### src/rtl/shift_add_multiplier_if.sv
// Handshake bundle for the iterative shift-add multiplier.
// The master side supplies operands and accepts products; the slave side is the multiplier.
interface shift_add_multiplier_if #(
    parameter int WIDTH = 16
) ();
    logic                   start;
    logic                   in_ready;
    logic [WIDTH-1:0]       a;
    logic [WIDTH-1:0]       b;
    logic                   out_valid;
    logic                   out_ready;
    logic [2*WIDTH-1:0]     product;
    logic                   busy;

    modport master (
        output start, a, b, out_ready,
        input  in_ready, out_valid, product, busy
    );

    modport slave (
        input  start, a, b, out_ready,
        output in_ready, out_valid, product, busy
    );
endinterface

### src/rtl/shift_add_multiplier.sv
// Iterative unsigned shift-add multiplier.
// One partial product is folded into the accumulator per clock through a 2*WIDTH-bit adder.
// Operands arrive on a valid/ready handshake and the product leaves on a second one.
// All outputs are decoded from registers only; nothing combinational flows from inputs to outputs.
module shift_add_multiplier #(
    parameter int WIDTH      = 16,
    parameter int EARLY_EXIT = 0
) (
    input  logic                    clk,
    input  logic                    rst_n,
    shift_add_multiplier_if.slave   bus
);

    localparam int CW = (WIDTH > 1) ? $clog2(WIDTH) : 1;

    typedef enum logic [1:0] {
        IDLE = 2'b00,
        RUN  = 2'b01,
        DONE = 2'b10
    } state_t;

    state_t               state_r;
    state_t               state_s;
    logic [2*WIDTH-1:0]   mcand_r;
    logic [2*WIDTH-1:0]   mcand_s;
    logic [WIDTH-1:0]     mplier_r;
    logic [WIDTH-1:0]     mplier_s;
    logic [2*WIDTH-1:0]   acc_r;
    logic [2*WIDTH-1:0]   acc_s;
    logic [CW-1:0]        count_r;
    logic [CW-1:0]        count_s;
    logic                 last_iter_s;

    // Shared 2*WIDTH adder; the carry-out is dropped because the exact product always fits.
    function automatic logic [2*WIDTH-1:0] add_2w(
        input logic [2*WIDTH-1:0] x,
        input logic [2*WIDTH-1:0] y
    );
        logic [2*WIDTH:0] sum;
        sum = {1'b0, x} + {1'b0, y};
        return sum[2*WIDTH-1:0];
    endfunction

    // Terminate on the final counted iteration, or early once no multiplier bits remain above bit 0.
    always_comb begin
        last_iter_s = 1'b0;
        if (count_r == CW'(WIDTH - 1)) begin
            last_iter_s = 1'b1;
        end else if ((EARLY_EXIT != 0) && (mplier_r[WIDTH-1:1] == '0)) begin
            last_iter_s = 1'b1;
        end else begin
            last_iter_s = 1'b0;
        end
    end

    // Next-state and datapath update: load in IDLE, one shift-add per RUN cycle, hold in DONE.
    always_comb begin
        state_s  = state_r;
        mcand_s  = mcand_r;
        mplier_s = mplier_r;
        acc_s    = acc_r;
        count_s  = count_r;
        case (state_r)
            IDLE: begin
                if (bus.start) begin
                    mcand_s  = {{WIDTH{1'b0}}, bus.a};
                    mplier_s = bus.b;
                    acc_s    = '0;
                    count_s  = '0;
                    state_s  = RUN;
                end else begin
                    state_s  = IDLE;
                end
            end
            RUN: begin
                acc_s    = add_2w(acc_r, mplier_r[0] ? mcand_r : {(2*WIDTH){1'b0}});
                mcand_s  = {mcand_r[2*WIDTH-2:0], 1'b0};
                mplier_s = {1'b0, mplier_r[WIDTH-1:1]};
                count_s  = count_r + CW'(1);
                if (last_iter_s) begin
                    state_s = DONE;
                end else begin
                    state_s = RUN;
                end
            end
            DONE: begin
                if (bus.out_ready) begin
                    state_s = IDLE;
                end else begin
                    state_s = DONE;
                end
            end
            default: begin
                state_s = IDLE;
            end
        endcase
    end

    // FSM state register.
    always_ff @(posedge clk or negedge rst_n) begin
        if (!rst_n) begin
            state_r <= IDLE;
        end else begin
            state_r <= state_s;
        end
    end

    // Datapath registers; reset abandons any operation in flight and clears the product.
    always_ff @(posedge clk or negedge rst_n) begin
        if (!rst_n) begin
            mcand_r  <= '0;
            mplier_r <= '0;
            acc_r    <= '0;
            count_r  <= '0;
        end else begin
            mcand_r  <= mcand_s;
            mplier_r <= mplier_s;
            acc_r    <= acc_s;
            count_r  <= count_s;
        end
    end

    assign bus.in_ready  = (state_r == IDLE);
    assign bus.busy      = (state_r == RUN);
    assign bus.out_valid = (state_r == DONE);
    assign bus.product   = acc_r;

endmodule
### src/flat_wrapper.sv
// flat-port wrapper written by rule: the top's interface ports become plain ports
module shift_add_multiplier_flat 
#(
    parameter int WIDTH      = 16,
    parameter int EARLY_EXIT = 0
)
  (clk, rst_n, bus_start, bus_a, bus_b, bus_out_ready, bus_in_ready, bus_out_valid, bus_product, bus_busy);
  shift_add_multiplier_if #(.WIDTH(WIDTH)) bus_i ();
  input  logic clk;
  input  logic rst_n;
  input wire logic [$bits(bus_i.start)-1:0] bus_start;
  input wire logic [$bits(bus_i.a)-1:0] bus_a;
  input wire logic [$bits(bus_i.b)-1:0] bus_b;
  input wire logic [$bits(bus_i.out_ready)-1:0] bus_out_ready;
  output wire logic [$bits(bus_i.in_ready)-1:0] bus_in_ready;
  output wire logic [$bits(bus_i.out_valid)-1:0] bus_out_valid;
  output wire logic [$bits(bus_i.product)-1:0] bus_product;
  output wire logic [$bits(bus_i.busy)-1:0] bus_busy;
  assign bus_i.start = bus_start;
  assign bus_i.a = bus_a;
  assign bus_i.b = bus_b;
  assign bus_i.out_ready = bus_out_ready;
  assign bus_in_ready = bus_i.in_ready;
  assign bus_out_valid = bus_i.out_valid;
  assign bus_product = bus_i.product;
  assign bus_busy = bus_i.busy;
  shift_add_multiplier #(.WIDTH(WIDTH), .EARLY_EXIT(EARLY_EXIT)) u_core (.clk(clk), .rst_n(rst_n), .bus(bus_i));
endmodule
### config.mk
export PLATFORM = ihp-sg13g2
export DESIGN_NAME = shift_add_multiplier_flat
export DESIGN_NICKNAME = d
export VERILOG_FILES = /design/src/rtl/shift_add_multiplier_if.sv /design/src/rtl/shift_add_multiplier.sv /design/src/flat_wrapper.sv
export SDC_FILE = /design/constraint.sdc
export NUM_CORES = 1
export LEC_CHECK = 0
export BUFFER_PORTS_ARGS = -buffer_cell sg13g2_buf_2
export CORE_MARGIN = 20
export CORE_UTILIZATION = 55
export DETAILED_ROUTE_END_ITERATION = 7
export HOLD_SLACK_MARGIN = 0.1
export PLACE_DENSITY = 0.77
export SLEW_MARGIN = 15
export SYNTH_ARGS = -nofsm -noshare
export SYNTH_HDL_FRONTEND = slang
export SYNTH_SLANG_ARGS = --single-unit
### constraint.sdc
create_clock -name clk -period 5.01 [get_ports clk]
set_clock_uncertainty 0.1 [all_clocks]
set_input_delay 0.2505 -clock clk [delete_from_list [all_inputs] [get_ports clk]]
set_output_delay 0.2505 -clock clk [all_outputs]
set_load 0.05 [all_outputs]
## Yosys cells after proc, flatten, opt, wreduce, memory -nomap -nowiden

Index checks and enable logic that the tools add are counted.

- Bits in registers: 86
- Input port bits: 36
- Output and inout port bits: 35
- Word-level logic and storage cells: 28

- Add/subtract/negate cells: 2
- Eq/ne operators: 4
- Muxes and demuxes: 14
- Reductions and logical operators: 3

Operators by type and width:

| cell | number |
|---|---|
| case mux 32 bit (2 select lines) | 2 |
| 2-to-1 mux 32 bit | 3 |
| adder 32 bit | 1 |
| case mux 16 bit (2 select lines) | 1 |
| 2-to-1 mux 16 bit | 1 |
| case mux 4 bit (2 select lines) | 1 |
| case mux 2 bit (3 select lines) | 1 |
| adder 4 x 1 -> 4 bit (second input constant) | 1 |
| equality test 4 bit (second input constant) | 1 |
| 2-to-1 mux 2 bit | 2 |
| 2-to-1 mux 4 bit | 1 |
| equality test 2 x 1 -> 1 bit (second input constant) | 1 |
| equality test 2 bit (second input constant) | 1 |
| zero test 2 bit | 1 |
| 2-to-1 mux 1 bit | 2 |
| inequality test 2 bit (second input constant) | 1 |
| AND reduction 2 bit | 1 |
| nonzero test 2 bit | 1 |

## Depth between registers and ports, before layout

Gate-level depths: netlist of the first run.

- Depth after elaboration: 4
- Depth in mapped cells: 17
- Gate-level depth less buffers: 14

## Worst setup path before layout of the first run

No wires, ideal clock.

- Path type: register to register
- Start: reg u_core.acc_r[12] (netlist: u_core.bus.product[12])
- End: reg u_core.acc_r[28] (netlist: u_core.bus.product[28])
- Setup time: 0.125 ns
- Arrival: 2.152 ns
- Data required time: 4.785 ns
- Path slack: 2.633 ns
- Stages on the path, launching flop included: 18
- Buffers on the path: 3
- Period minus slack after synthesis: 2.377 ns
- Cells stage by stage: dfrbpq_1 > buf_8 > and2_2 > buf_8 > and2_1 > nor4_1 > a221oi_1 > o21ai_1 > a21o_1 > a22oi_1 > buf_4 > nand4_1 > a221oi_1 > o21ai_1 > nand3_1 > xnor2_1 > a21o_1 > nand3_1

- Word-level cells in the longest chain between the ends: 2

Ends and longest elaborated chain:

| element | line | RTL |
|---|---|---|
| from (decl) | shift_add_multiplier.sv:28 | `logic [2*WIDTH-1:0] acc_r;` |
| from (signal assigned) | shift_add_multiplier.sv:118 | `acc_r <= acc_s;` |
| adder 32 bit | shift_add_multiplier.sv:40 | `sum = {1'b0, x} + {1'b0, y};` |
| case mux 32 bit (2 select lines) | shift_add_multiplier.sv:63 | `case (state_r)` |

Every way passes these cells.
A chain may end at the register's enable or synchronous reset.

## Final worst setup path of the first run

- Start: reg u_core.mcand_r[14]
- End: reg u_core.acc_r[30] (netlist: u_core.bus.product[30])

- Word-level cells in the longest chain between the ends: 3

Ends and longest elaborated chain:

| element | line | RTL |
|---|---|---|
| from (decl) | shift_add_multiplier.sv:24 | `logic [2*WIDTH-1:0] mcand_r;` |
| from (signal assigned) | shift_add_multiplier.sv:116 | `mcand_r <= mcand_s;` |
| 2-to-1 mux 32 bit | shift_add_multiplier.sv:76 | `acc_s = add_2w(acc_r, mplier_r[0] ? mcand_r : {(2*WIDTH){1'b0}});` |
| adder 32 bit | shift_add_multiplier.sv:40 |  |
| case mux 32 bit (2 select lines) | shift_add_multiplier.sv:63 |  |

Every way passes these cells.

==> summary.txt, run 1 <==
Outcome
  – Run status: finished with violations
  – Violations in the final reports: fanout limit

Power and ir drop
  – Sw Pwr: 1.35 mW
  – Maximum vdd drop: 3.50 mV
  – Combinational Power Share: 39.2%
  – Share of total power in sequential cells: 41.6%
  – Clock power share: 19.2%
  – Pwr/cell area: 286 nW/µm²
  – Switching share of power: 36.6%
  – Internal power component: 2.34 mW
  – Leak Pwr: 526 nW

Place
  – Buffers added on ports: 70
  – DP Wirelength: 17.5 mm
  – Final Wtd Congestion: 0.534
  – Number of placed instances, taps included: 910

Synth
  – Portion of the post-synthesis area used by sequential elements: 37.2%
  – Synth Net Count: 876
  – Mapped Cells: 840
  – Count of state elements after synthesis: 86
  – Post-synthesis average cell area: 13.5 µm²
  – Post-synth design cell area: 11300 µm²
  – Primary flip-flop cell chosen by synthesis mapping: dfrbpq_1
  – Synth warnings: 1
  – Count of unique library cells instantiated by Yosys: 37

Clocking
  – Total number of H-tree levels: 4
  – Library cell used as clock root buffer: buf_8
  – Clock Sink Count: 86
  – TritonCTS buffer count: 17
  – # Post-CTS Setup Buffers: 0
  – Clock slew at reported path FFs: 0.03 ns
  – Buffer levels on the longest clock path: 2
  – Insertion delay of the later-clocked pin in the worst-skew pair: 0.30 ns
  – TritonCTS clock tree: built

Setup path
  – Critical Path Source: u_core.mcand_r[14]
  – CP dominant cell by count: nand3_1
  – Launch instance of the worst register-to-register path: u_core.mcand_r[14]
  – CP max-delay cell: a221oi_1
  – Maximum cell stage delay along the critical path: 0.27 ns
  – Critical setup path kind: flip-flop to flip-flop
  – Critical-path cell list: buf_1 > and2_2 > or4_1 > nand3_1 > a221oi_1 > o21ai_1 > a21o_1 > a22oi_1 > nand4_1 > a221oi_1 > o21ai_1 > nand4_1 > nand3_1 > a21o_1 > nand3_1
  – Required time of the worst setup path: 5.09 ns
  – Critical Path Source Type: flip-flop
  – Maximum fanout along the worst path: 8
  – Type of element capturing the critical path: flip-flop
  – Arrival time worst endpoint: 2.73 ns

Die
  – Number of top-level pins: 71
  – Area of the core region: 20000 µm²
  – Vertical die dimension: 184 µm
  – Initial cell density of the core: 56.7%
  – Width of the die: 184 µm
  – Tapcell Cnt: 0
  – Overall die area: 33700 µm²
  – Row count: 37

Cells and area
  – Core occupancy in the finished layout: 64.7%
  – Leading cell type in the layout, fill and taps excluded: o21ai_1
  – Filler-free cell count of the finished design: 967
  – Number of antenna cells inserted: 0
  – Commonest cells after routing, fill and taps aside: o21ai_1 (117), nand2_1 (116), dfrbpq_1 (86)
  – Layout-stage area growth over the synthesis result: 14.1%
  – Layout Nets: 995
  – Area of the multi-input gates: 5940 µm²
  – Fraction of final layout cells with drive strength greater than 1: 9.93%
  – Register area: 4210 µm²
  – Number of inserted filler cells in the final layout: 1015

Routing
  – Avg WL per Cell: 24.0 µm
  – Count of nets left with antenna violations after detail routing: 0
  – Final wirelength: 23.2 mm
  – DRC violation count after routing: 0
  – Via-per-instance ratio: 6.49
  – Number of iterations in the first detailed-routing pass: 5
  – Via count: 6272
  – Iteration-0 DRC count of the detailed router: 330

GRT
  – Metal3 global-route usage: 14.1%
  – Total Routing Usage GR: 9.27%
  – Remaining global-route overflow: 0
  – Maximum number of pins on one net before global-route repair: 17
  – Via count of the first global-routing pass: 5991
  – Metal4 usage: 0.161%
  – Grt Metal2 use: 24.0%
  – Gr busiest metal: Metal2
  – Number of antenna violations at the first check in global routing: 0
  – Wire length of the first global-routing pass: 37.2 mm

Timing
  – RSZ-0062 raised after global routing: no
  – Transition time of the tightest slew-check pin: 0.286 ns
  – Count of endpoints failing setup in the final report: 0
  – Clock period minus final worst setup slack: 2.65 ns
  – Pins over their fanout limit: 1
  – Period utilization: 53.0%
  – Final-layout setup total negative slack: 0 ns
  – Final Max Slew Viols: 0
  – Maximum frequency from static timing analysis: 0.377 GHz
  – Hold violation count in the final report: 0
  – Tightest slew margin relative to the limit: 88.6%

Job
  – Max-Cap Viols: 0

Hold path
  – Kind of path behind the tightest hold check: input pin to flip-flop
  – Source of the worst hold timing path: bus_start
[state kept, by name, summed over array words and instances, names as in the netlist]
name                count
u_core.bus.product     32
u_core.count_r          4
u_core.state_r          2
u_core.mcand_r         32
u_core.mplier_r        16
[power groups by stage]
stage	combinational, mW	clock, mW	sequential (mW)
global placement	1.37	0	1.53
global route	1.60	0.750	1.57
CTS	1.44	0.718	1.54
detailed placement	1.41	0	1.54
floorplan	1.10	0	1.58
finish	1.45	0.708	1.54
[cells by family after synthesis]
| group | Yosys count | synth area share, % |
|---|---|---|
| and+or+nand+nor | 329 | 25.3 |
| xor gates and xnor gates | 23 | 2.94 |
| muxes | 3 | 0.480 |
| DFF | 86 | 37.2 |
| AOI/OAI and AO/OA | 268 | 23.6 |
| buffers and inverters | 131 | 10.5 |
[final cells by class]
class,count,share of cell area [%]
multi-input cells,623,45.9
clock inverters,10,0.421
inverters,49,2.06
repair buffers,182,13.3
clock buffers,17,5.79
flip-flops and latches,86,32.6
[repair_timing]
item | CTS | global route
endpoints found under the hold margin | 32 | 1
resized for setup | 0 | 0
hold buffers | 29 | 1
[synthesized netlist by cell type (2+ instances only)]
cell type	count	area share, %
o21ai_1	117	9.4
nand2_1	116	7.4
dfrbpq_1	86	37
a21oi_1	67	5.4
inv_1	49	2.4
buf_1	47	3.0
nor2_1	45	2.9
a22oi_1	39	3.7
a21o_1	37	4.1
and2_1	35	2.8
nand3_1	25	2.0
nor3_1	22	1.8
xnor2_1	15	1.9
buf_8	14	2.9
nand4_1	13	1.2
nor2b_1	12	0.96
nor4_1	12	1.2
buf_4	11	1.4
buf_2	10	0.80
or2_1	10	0.80
and3_1	8	0.90
nand3b_1	8	0.90
xor2_1	8	1.0
a221oi_1	7	0.90
nand2b_1	7	0.56
mux2_1	3	0.48
or3_1	3	0.34
or4_1	3	0.38
and2_2	2	0.19
and4_1	2	0.26
[worst max-delay path, delay by kind of cell, from the launching register on]
family                 cells  cell delay, ns
AOI/OAI and AO/OA          7            1.27
buffers and inverters      1            0.19
DFF                        1            0.21
and+or+nand+nor            7            0.77
[through the flow]
stage / total power [mW] / instance area (µm²) / setup WS [ns] / hold WS (ns)
floorplan: 2.68 / 11300 / 2.63 / 0.162
global placement: 2.90 / 11600 / 2.54 / 0.170
detailed placement: 2.96 / 11600 / 2.43 / 0.175
CTS: 3.70 / 12900 / 2.43 / 0.103
global route: 3.92 / 12900 / 2.17 / 0.127
finish: 3.70 / 12900 / 2.36 / 0.125
[metal layers]
metal   share of wire (%)  wire length [µm]
Metal2                 52             12000
Metal3                 43             10000
Metal4                5.0              1170
Metal5                  0                 0
[worst paths after layout]
kind | cells past startpoint | slack [ns] | end
max | 15 | 2.36 | u_core.bus.product[30]
min | 3 | 0.12 | u_core.mcand_r[15]
max reg2reg | 15 | 2.36 | u_core.bus.product[30]
min reg2reg | 2 | 0.18 | u_core.mplier_r[8]
max in group asynchronous | 5 | 3.62 | u_core.mcand_r[14]
min in group asynchronous | 2 | 0.44 | u_core.mplier_r[4]
(Power assumes the default switching activity.)
==> inputs of run 2 (changes only) <==
--- a/config.mk
+++ b/config.mk
@@ -10,7 +10,7 @@
 export CORE_UTILIZATION = 55
 export DETAILED_ROUTE_END_ITERATION = 7
 export HOLD_SLACK_MARGIN = 0.1
-export PLACE_DENSITY = 0.77
+export PLACE_DENSITY = 0.8
 export SLEW_MARGIN = 15
 export SYNTH_ARGS = -nofsm -noshare
 export SYNTH_HDL_FRONTEND = slang
==> constraint.sdc (replaced) <==
create_clock -name clk -period 2.3 [get_ports clk]
set_clock_uncertainty 0.1 [all_clocks]
set_input_delay 0.115 -clock clk [delete_from_list [all_inputs] [get_ports clk]]
set_output_delay 0.115 -clock clk [all_outputs]
set_load 0.05 [all_outputs]
==> summary.txt, run 2 (synthesized netlist as in run 1, its figures left out) <==
Outcome
  – Run status: finished with violations
  – Violations in the final reports: fanout limit, setup timing

Routing
  – DRC violation count after routing: 0
  – Via-per-instance ratio: 6.36
  – Number of iterations in the first detailed-routing pass: 5
  – Final wirelength: 24.4 mm
  – Via count: 6555
  – Iteration-0 DRC count of the detailed router: 407
  – Count of nets left with antenna violations after detail routing: 0
  – Avg WL per Cell: 23.7 µm

Cells and area
  – Final instance area: 13600 µm²
  – Commonest cells after routing, fill and taps aside: buf_1 (121), o21ai_1 (117), nand2_1 (114)
  – Core occupancy in the finished layout: 68.0%
  – Fraction of final layout cells with drive strength greater than 1: 13.2%
  – Number of antenna cells inserted: 0
  – Layout-stage area growth over the synthesis result: 20.1%
  – Filler-free cell count of the finished design: 1031
  – Layout Nets: 1055
  – Leading cell type in the layout, fill and taps excluded: buf_1

Hold path
  – Cell depth of the worst min-delay path: 2
  – Source of the worst hold timing path: u_core.mplier_r[4]
  – Kind of path behind the tightest hold check: flip-flop to flip-flop
  – Hold Path Sink: u_core.mplier_r[4]

Setup path
  – Reg2reg path depth: 14
  – Maximum fanout along the worst path: 5
  – Required time of the worst setup path: 2.37 ns
  – Type of element capturing the critical path: flip-flop
  – Arrival time worst endpoint: 2.39 ns
  – Flop-to-flop setup slack: -0.02 ns
  – Critical setup path kind: flip-flop to flip-flop
  – Reg-to-reg endpoint: u_core.bus.product[25]
  – Critical Path Source Type: flip-flop
  – Launch instance of the worst register-to-register path: u_core.bus.product[4]

Timing
  – Tightest slew margin relative to the limit: 87.5%
  – Pins over their fanout limit: 1
  – Transition time of the tightest slew-check pin: 0.314 ns
  – Final Worst Setup Slack: -0.0235 ns
  – Clock period minus final worst setup slack: 2.32 ns
  – RSZ-0062 raised after global routing: yes
  – Final-layout setup total negative slack: -0.0592 ns
  – Maximum frequency from static timing analysis: 0.430 GHz
  – Period utilization: 101%
  – Hold violation count in the final report: 0
  – Final-layout worst hold slack: 0.187 ns
  – Count of endpoints failing setup in the final report: 4
  – Final Max Slew Viols: 0

Place
  – Buffers added on ports: 70
  – DP Wirelength: 17.6 mm
  – Pre-CTS setup slack: -0.0479 ns
  – Number of placed instances, taps included: 944
  – Placed cell areas: 11900 µm²
  – Final Wtd Congestion: 0.523

Power and ir drop
  – Pwr/cell area: 611 nW/µm²
  – Leak Pwr: 499 nW
  – Internal power component: 5.27 mW
  – Combinational Power Share: 40.9%
  – Maximum vdd drop: 8.50 mV
  – Clock power share: 19.1%
  – Switching share of power: 36.7%
  – Share of total power in sequential cells: 40.0%
  – Sw Pwr: 3.05 mW
  – Total power consumption of the routed design: 8.32 mW

Die
  – Width of the die: 184 µm
  – Tapcell Cnt: 0
  – Area of the core region: 20000 µm²
  – Initial cell density of the core: 56.7%
  – Overall die area: 33700 µm²
  – Number of top-level pins: 71
  – Vertical die dimension: 184 µm
  – Row count: 37

Clocking
  – Clock slew at reported path FFs: 0.03 ns
  – Total number of H-tree levels: 4
  – Clock Sink Count: 86
  – Library cell used as clock root buffer: buf_8
  – TritonCTS buffer count: 17
  – Buffer levels on the longest clock path: 2
  – TritonCTS clock tree: built
  – Insertion delay of the later-clocked pin in the worst-skew pair: 0.29 ns

GRT
  – Number of antenna violations at the first check in global routing: 0
  – Total Routing Usage GR: 9.71%
  – Remaining global-route overflow: 0
  – Wire length of the first global-routing pass: 38.9 mm
  – Via count of the first global-routing pass: 6233
  – Maximum number of pins on one net before global-route repair: 17

Job
  – Max-Cap Viols: 0
-- run 2: cell count changes in the layout (fill, tap and decap cells not counted), moves of 3 or more --
cell,previous run,this run
dfrbpq_2,0,10
dfrbpq_1,86,76
buf_1,82,121
dlygate4sd3_1,30,38
nor2_1,45,42
a21oi_2,1,5
a21oi_1,67,63
buf_2,70,86
nor2_2,1,4
-- run 2: repair_timing --
| item | CTS | global route |
|---|---|---|
| setup buffers | 12 | 11 |
| gates resized for setup | 6 | 19 |
| hold buffers | 38 | 0 |
| setup endpoints to repair | 7 | 14 |
| endpoints found under the hold margin | 40 | 0 |
| pin swaps | 11 | 41 |
-- run 2: layout make-up --
cell class | instances | area, µm²
clock buffers | 21 | 778
clock inverters | 10 | 54.4
fillers | 954 | 6390
inverters | 49 | 267
multi-input cells | 623 | 6010
flip-flops and latches | 86 | 4230
repair buffers | 242 | 2270
-- run 2: critical path: stages (launching register included) --
cell and delay [ns]:
dfrbpq_2 0.20, and2_1 0.08, o21ai_1 0.10, nand4_1 0.15, or4_1 0.26, and2_1 0.10, a221oi_1 0.20, o21ai_1 0.14
a21o_1 0.17, a21oi_2 0.11, nor3_1 0.08, or3_1 0.15, a221oi_1 0.18, a21oi_1 0.10, o21ai_1 0.09
-- run 2: per-layer routing --
layer	wire (µm)	share of wire, %	GRT usage (%)
Metal5	0	0	0
Metal4	1240	5.1	0.147
Metal3	10700	44	15.0
Metal2	12500	51	24.8
-- run 2: power by group through the flow --
stage	Combinational, mW	Clock, mW	Sequential (mW)
2_1_floorplan	2.40	0	3.45
3_3_place_gp	3.15	0	3.31
3_5_place_dp	3.21	0	3.33
4_1_cts	3.32	1.60	3.31
5_1_grt	3.74	1.67	3.39
6_report	3.41	1.59	3.33
-- run 2: worst max path at each step --
stage	from	end	slack [ns]	cells past startpoint
after floorplan	u_core.bus.product[6]	u_core.bus.product[25]	0.002	14
after global placement	u_core.bus.product[2]	u_core.bus.product[25]	0.02	14
after detailed placement	u_core.mcand_r[14]	u_core.bus.product[28]	-0.05	14
after CTS	u_core.mcand_r[14]	u_core.bus.product[28]	-0.005	15
after global routing	u_core.bus.product[4]	u_core.bus.product[28]	-0.19	15
final	u_core.bus.product[4]	u_core.bus.product[25]	-0.02	14
==> inputs of run 3 (changes only) <==
--- a/config.mk
+++ b/config.mk
@@ -9,8 +9,10 @@
 export CORE_MARGIN = 20
 export CORE_UTILIZATION = 55
 export DETAILED_ROUTE_END_ITERATION = 7
+export GPL_TIMING_DRIVEN = 1
 export HOLD_SLACK_MARGIN = 0.1
 export PLACE_DENSITY = 0.8
+export RECOVER_POWER = 50
 export SLEW_MARGIN = 15
 export SYNTH_ARGS = -nofsm -noshare
 export SYNTH_HDL_FRONTEND = slang
==> summary.txt, run 3 (synthesized netlist as in run 1, its figures left out) <==
Outcome
  – Run status: finished with violations
  – Violations in the final reports: fanout limit, setup timing

Routing
  – Final wirelength: 24.4 mm
  – Via-per-instance ratio: 6.41
  – Routed length on Metal2: 12.4 mm
  – Iteration-0 DRC count of the detailed router: 407
  – Via count: 6609
  – Metal3 wire len: 10.7 mm
  – DRC violation count after routing: 0
  – Number of iterations in the first detailed-routing pass: 4
  – Routed length on Metal4: 1.37 mm
  – Avg WL per Cell: 23.7 µm
  – Count of nets left with antenna violations after detail routing: 0

Timing
  – Pins over their fanout limit: 1
  – Period utilization: 101%
  – Count of endpoints failing setup in the final report: 6
  – Clock period minus final worst setup slack: 2.32 ns
  – Maximum frequency from static timing analysis: 0.430 GHz
  – Transition time of the tightest slew-check pin: 0.294 ns
  – Hold violation count in the final report: 0
  – Final-layout worst hold slack: 0.187 ns
  – RSZ-0062 raised after global routing: yes
  – Final-layout setup total negative slack: -0.0813 ns
  – Tightest slew margin relative to the limit: 88.3%
  – Final Max Slew Viols: 0
  – Final Worst Setup Slack: -0.0246 ns

Setup path
  – Required time of the worst setup path: 2.37 ns
  – Critical Path Source Type: flip-flop
  – Arrival time worst endpoint: 2.39 ns
  – Type of element capturing the critical path: flip-flop
  – Reg2reg path depth: 14
  – Critical setup path kind: flip-flop to flip-flop
  – Maximum fanout along the worst path: 5

Power and ir drop
  – Pwr/cell area: 610 nW/µm²
  – Leak Pwr: 498 nW
  – Maximum vdd drop: 8.53 mV
  – Total power consumption of the routed design: 8.27 mW

GRT
  – Number of antenna violations at the first check in global routing: 0
  – Remaining global-route overflow: 0
  – Maximum number of pins on one net before global-route repair: 17
  – Wire length of the first global-routing pass: 38.9 mm
  – Total Routing Usage GR: 9.71%
  – Via count of the first global-routing pass: 6233

Cells and area
  – Area of the multi-input gates: 6010 µm²
  – Number of antenna cells inserted: 0
  – Layout-stage area growth over the synthesis result: 19.6%
  – Filler-free cell count of the finished design: 1031
  – Number of inserted filler cells in the final layout: 969
  – Fraction of final layout cells with drive strength greater than 1: 10.2%
  – Layout Nets: 1055
  – Commonest cells after routing, fill and taps aside: buf_1 (152), o21ai_1 (117), nand2_1 (114)
  – Register area: 4230 µm²
  – Core occupancy in the finished layout: 67.8%
  – Leading cell type in the layout, fill and taps excluded: buf_1

Place
  – Buffers added on ports: 70
  – Number of placed instances, taps included: 944
  – Final Wtd Congestion: 0.523
  – DP Wirelength: 17.6 mm

Hold path
  – Kind of path behind the tightest hold check: flip-flop to flip-flop
  – Cell depth of the worst min-delay path: 2

Clocking
  – Insertion delay of the later-clocked pin in the worst-skew pair: 0.29 ns
  – Total number of H-tree levels: 4
  – Clock slew at reported path FFs: 0.03 ns
  – TritonCTS buffer count: 17
  – TritonCTS clock tree: built
  – Library cell used as clock root buffer: buf_8
  – Clock Sink Count: 86
  – Buffer levels on the longest clock path: 2

Job
  – Max-Cap Viols: 0

Die
  – Number of top-level pins: 71
  – Tapcell Cnt: 0
  – Initial cell density of the core: 56.7%
  – Row count: 37
  – Vertical die dimension: 184 µm
  – Area of the core region: 20000 µm²
  – Width of the die: 184 µm
  – Overall die area: 33700 µm²
## run 3: path summary, 6_finish.rpt
kind                                        from                endpoint  slack, ns
setup / recovery           u_core.bus.product[4]  u_core.bus.product[25]      -0.02
hold / removal                u_core.mplier_r[4]      u_core.mplier_r[4]       0.19
setup reg to reg           u_core.bus.product[4]  u_core.bus.product[25]      -0.02
hold reg to reg               u_core.mplier_r[4]      u_core.mplier_r[4]       0.19
max in group asynchronous                  rst_n  u_core.bus.product[15]       0.94
min in group asynchronous                  rst_n       u_core.mcand_r[1]       0.35
## run 3: per-layer routing
layer   GRT usage (%)  share of wire, %
Metal5              0            0.0082
Metal4          0.147               5.6
Metal3           15.0                44
Metal2           24.8                51
## run 3: area by class of cell
cell class                      instances  share of cell area (%)
Clock inverter                         10                   0.402
Inverter                               49                    1.97
Timing Repair Buffer                  242                    16.4
Multi-Input combinational cell        623                    44.3
Sequential cell                        86                    31.2
Clock buffer                           21                    5.74
## run 3: power breakdown
part | switching, mW | internal [mW]
Clock | 0.514 | 1.07
Sequential | 0.438 | 2.89
Combinational | 2.09 | 1.27
Total | 3.04 | 5.23
## run 3: repair_timing
item                                    4_1_cts  5_1_grt
hold buffers                                 38        0
hold endpoints to repair                     40        0
endpoints found under the setup margin        7       14
gates cloned                                  0        0
resized for setup                             6       19
setup buffers                                12       11
pin swaps                                    11       41
## run 3: critical path: stages (launching register included)
cell      delay [ns]
dfrbpq_2        0.20
and2_1          0.08
o21ai_1         0.10
nand4_1         0.16
or4_1           0.26
and2_1          0.10
a221oi_1        0.20
o21ai_1         0.14
a21o_1          0.17
a21oi_2         0.11
nor3_1          0.08
or3_1           0.15
a221oi_1        0.18
a21oi_1         0.10
o21ai_1         0.09
## run 3: stage by stage
step | instance area (µm²) | setup slack (ns)
2_1_floorplan | 11400 | 0.00237
3_3_place_gp | 11900 | 0.0174
3_5_place_dp | 11900 | -0.0479
4_1_cts | 13500 | -0.00543
5_1_grt | 13600 | -0.188
6_report | 13600 | -0.0246
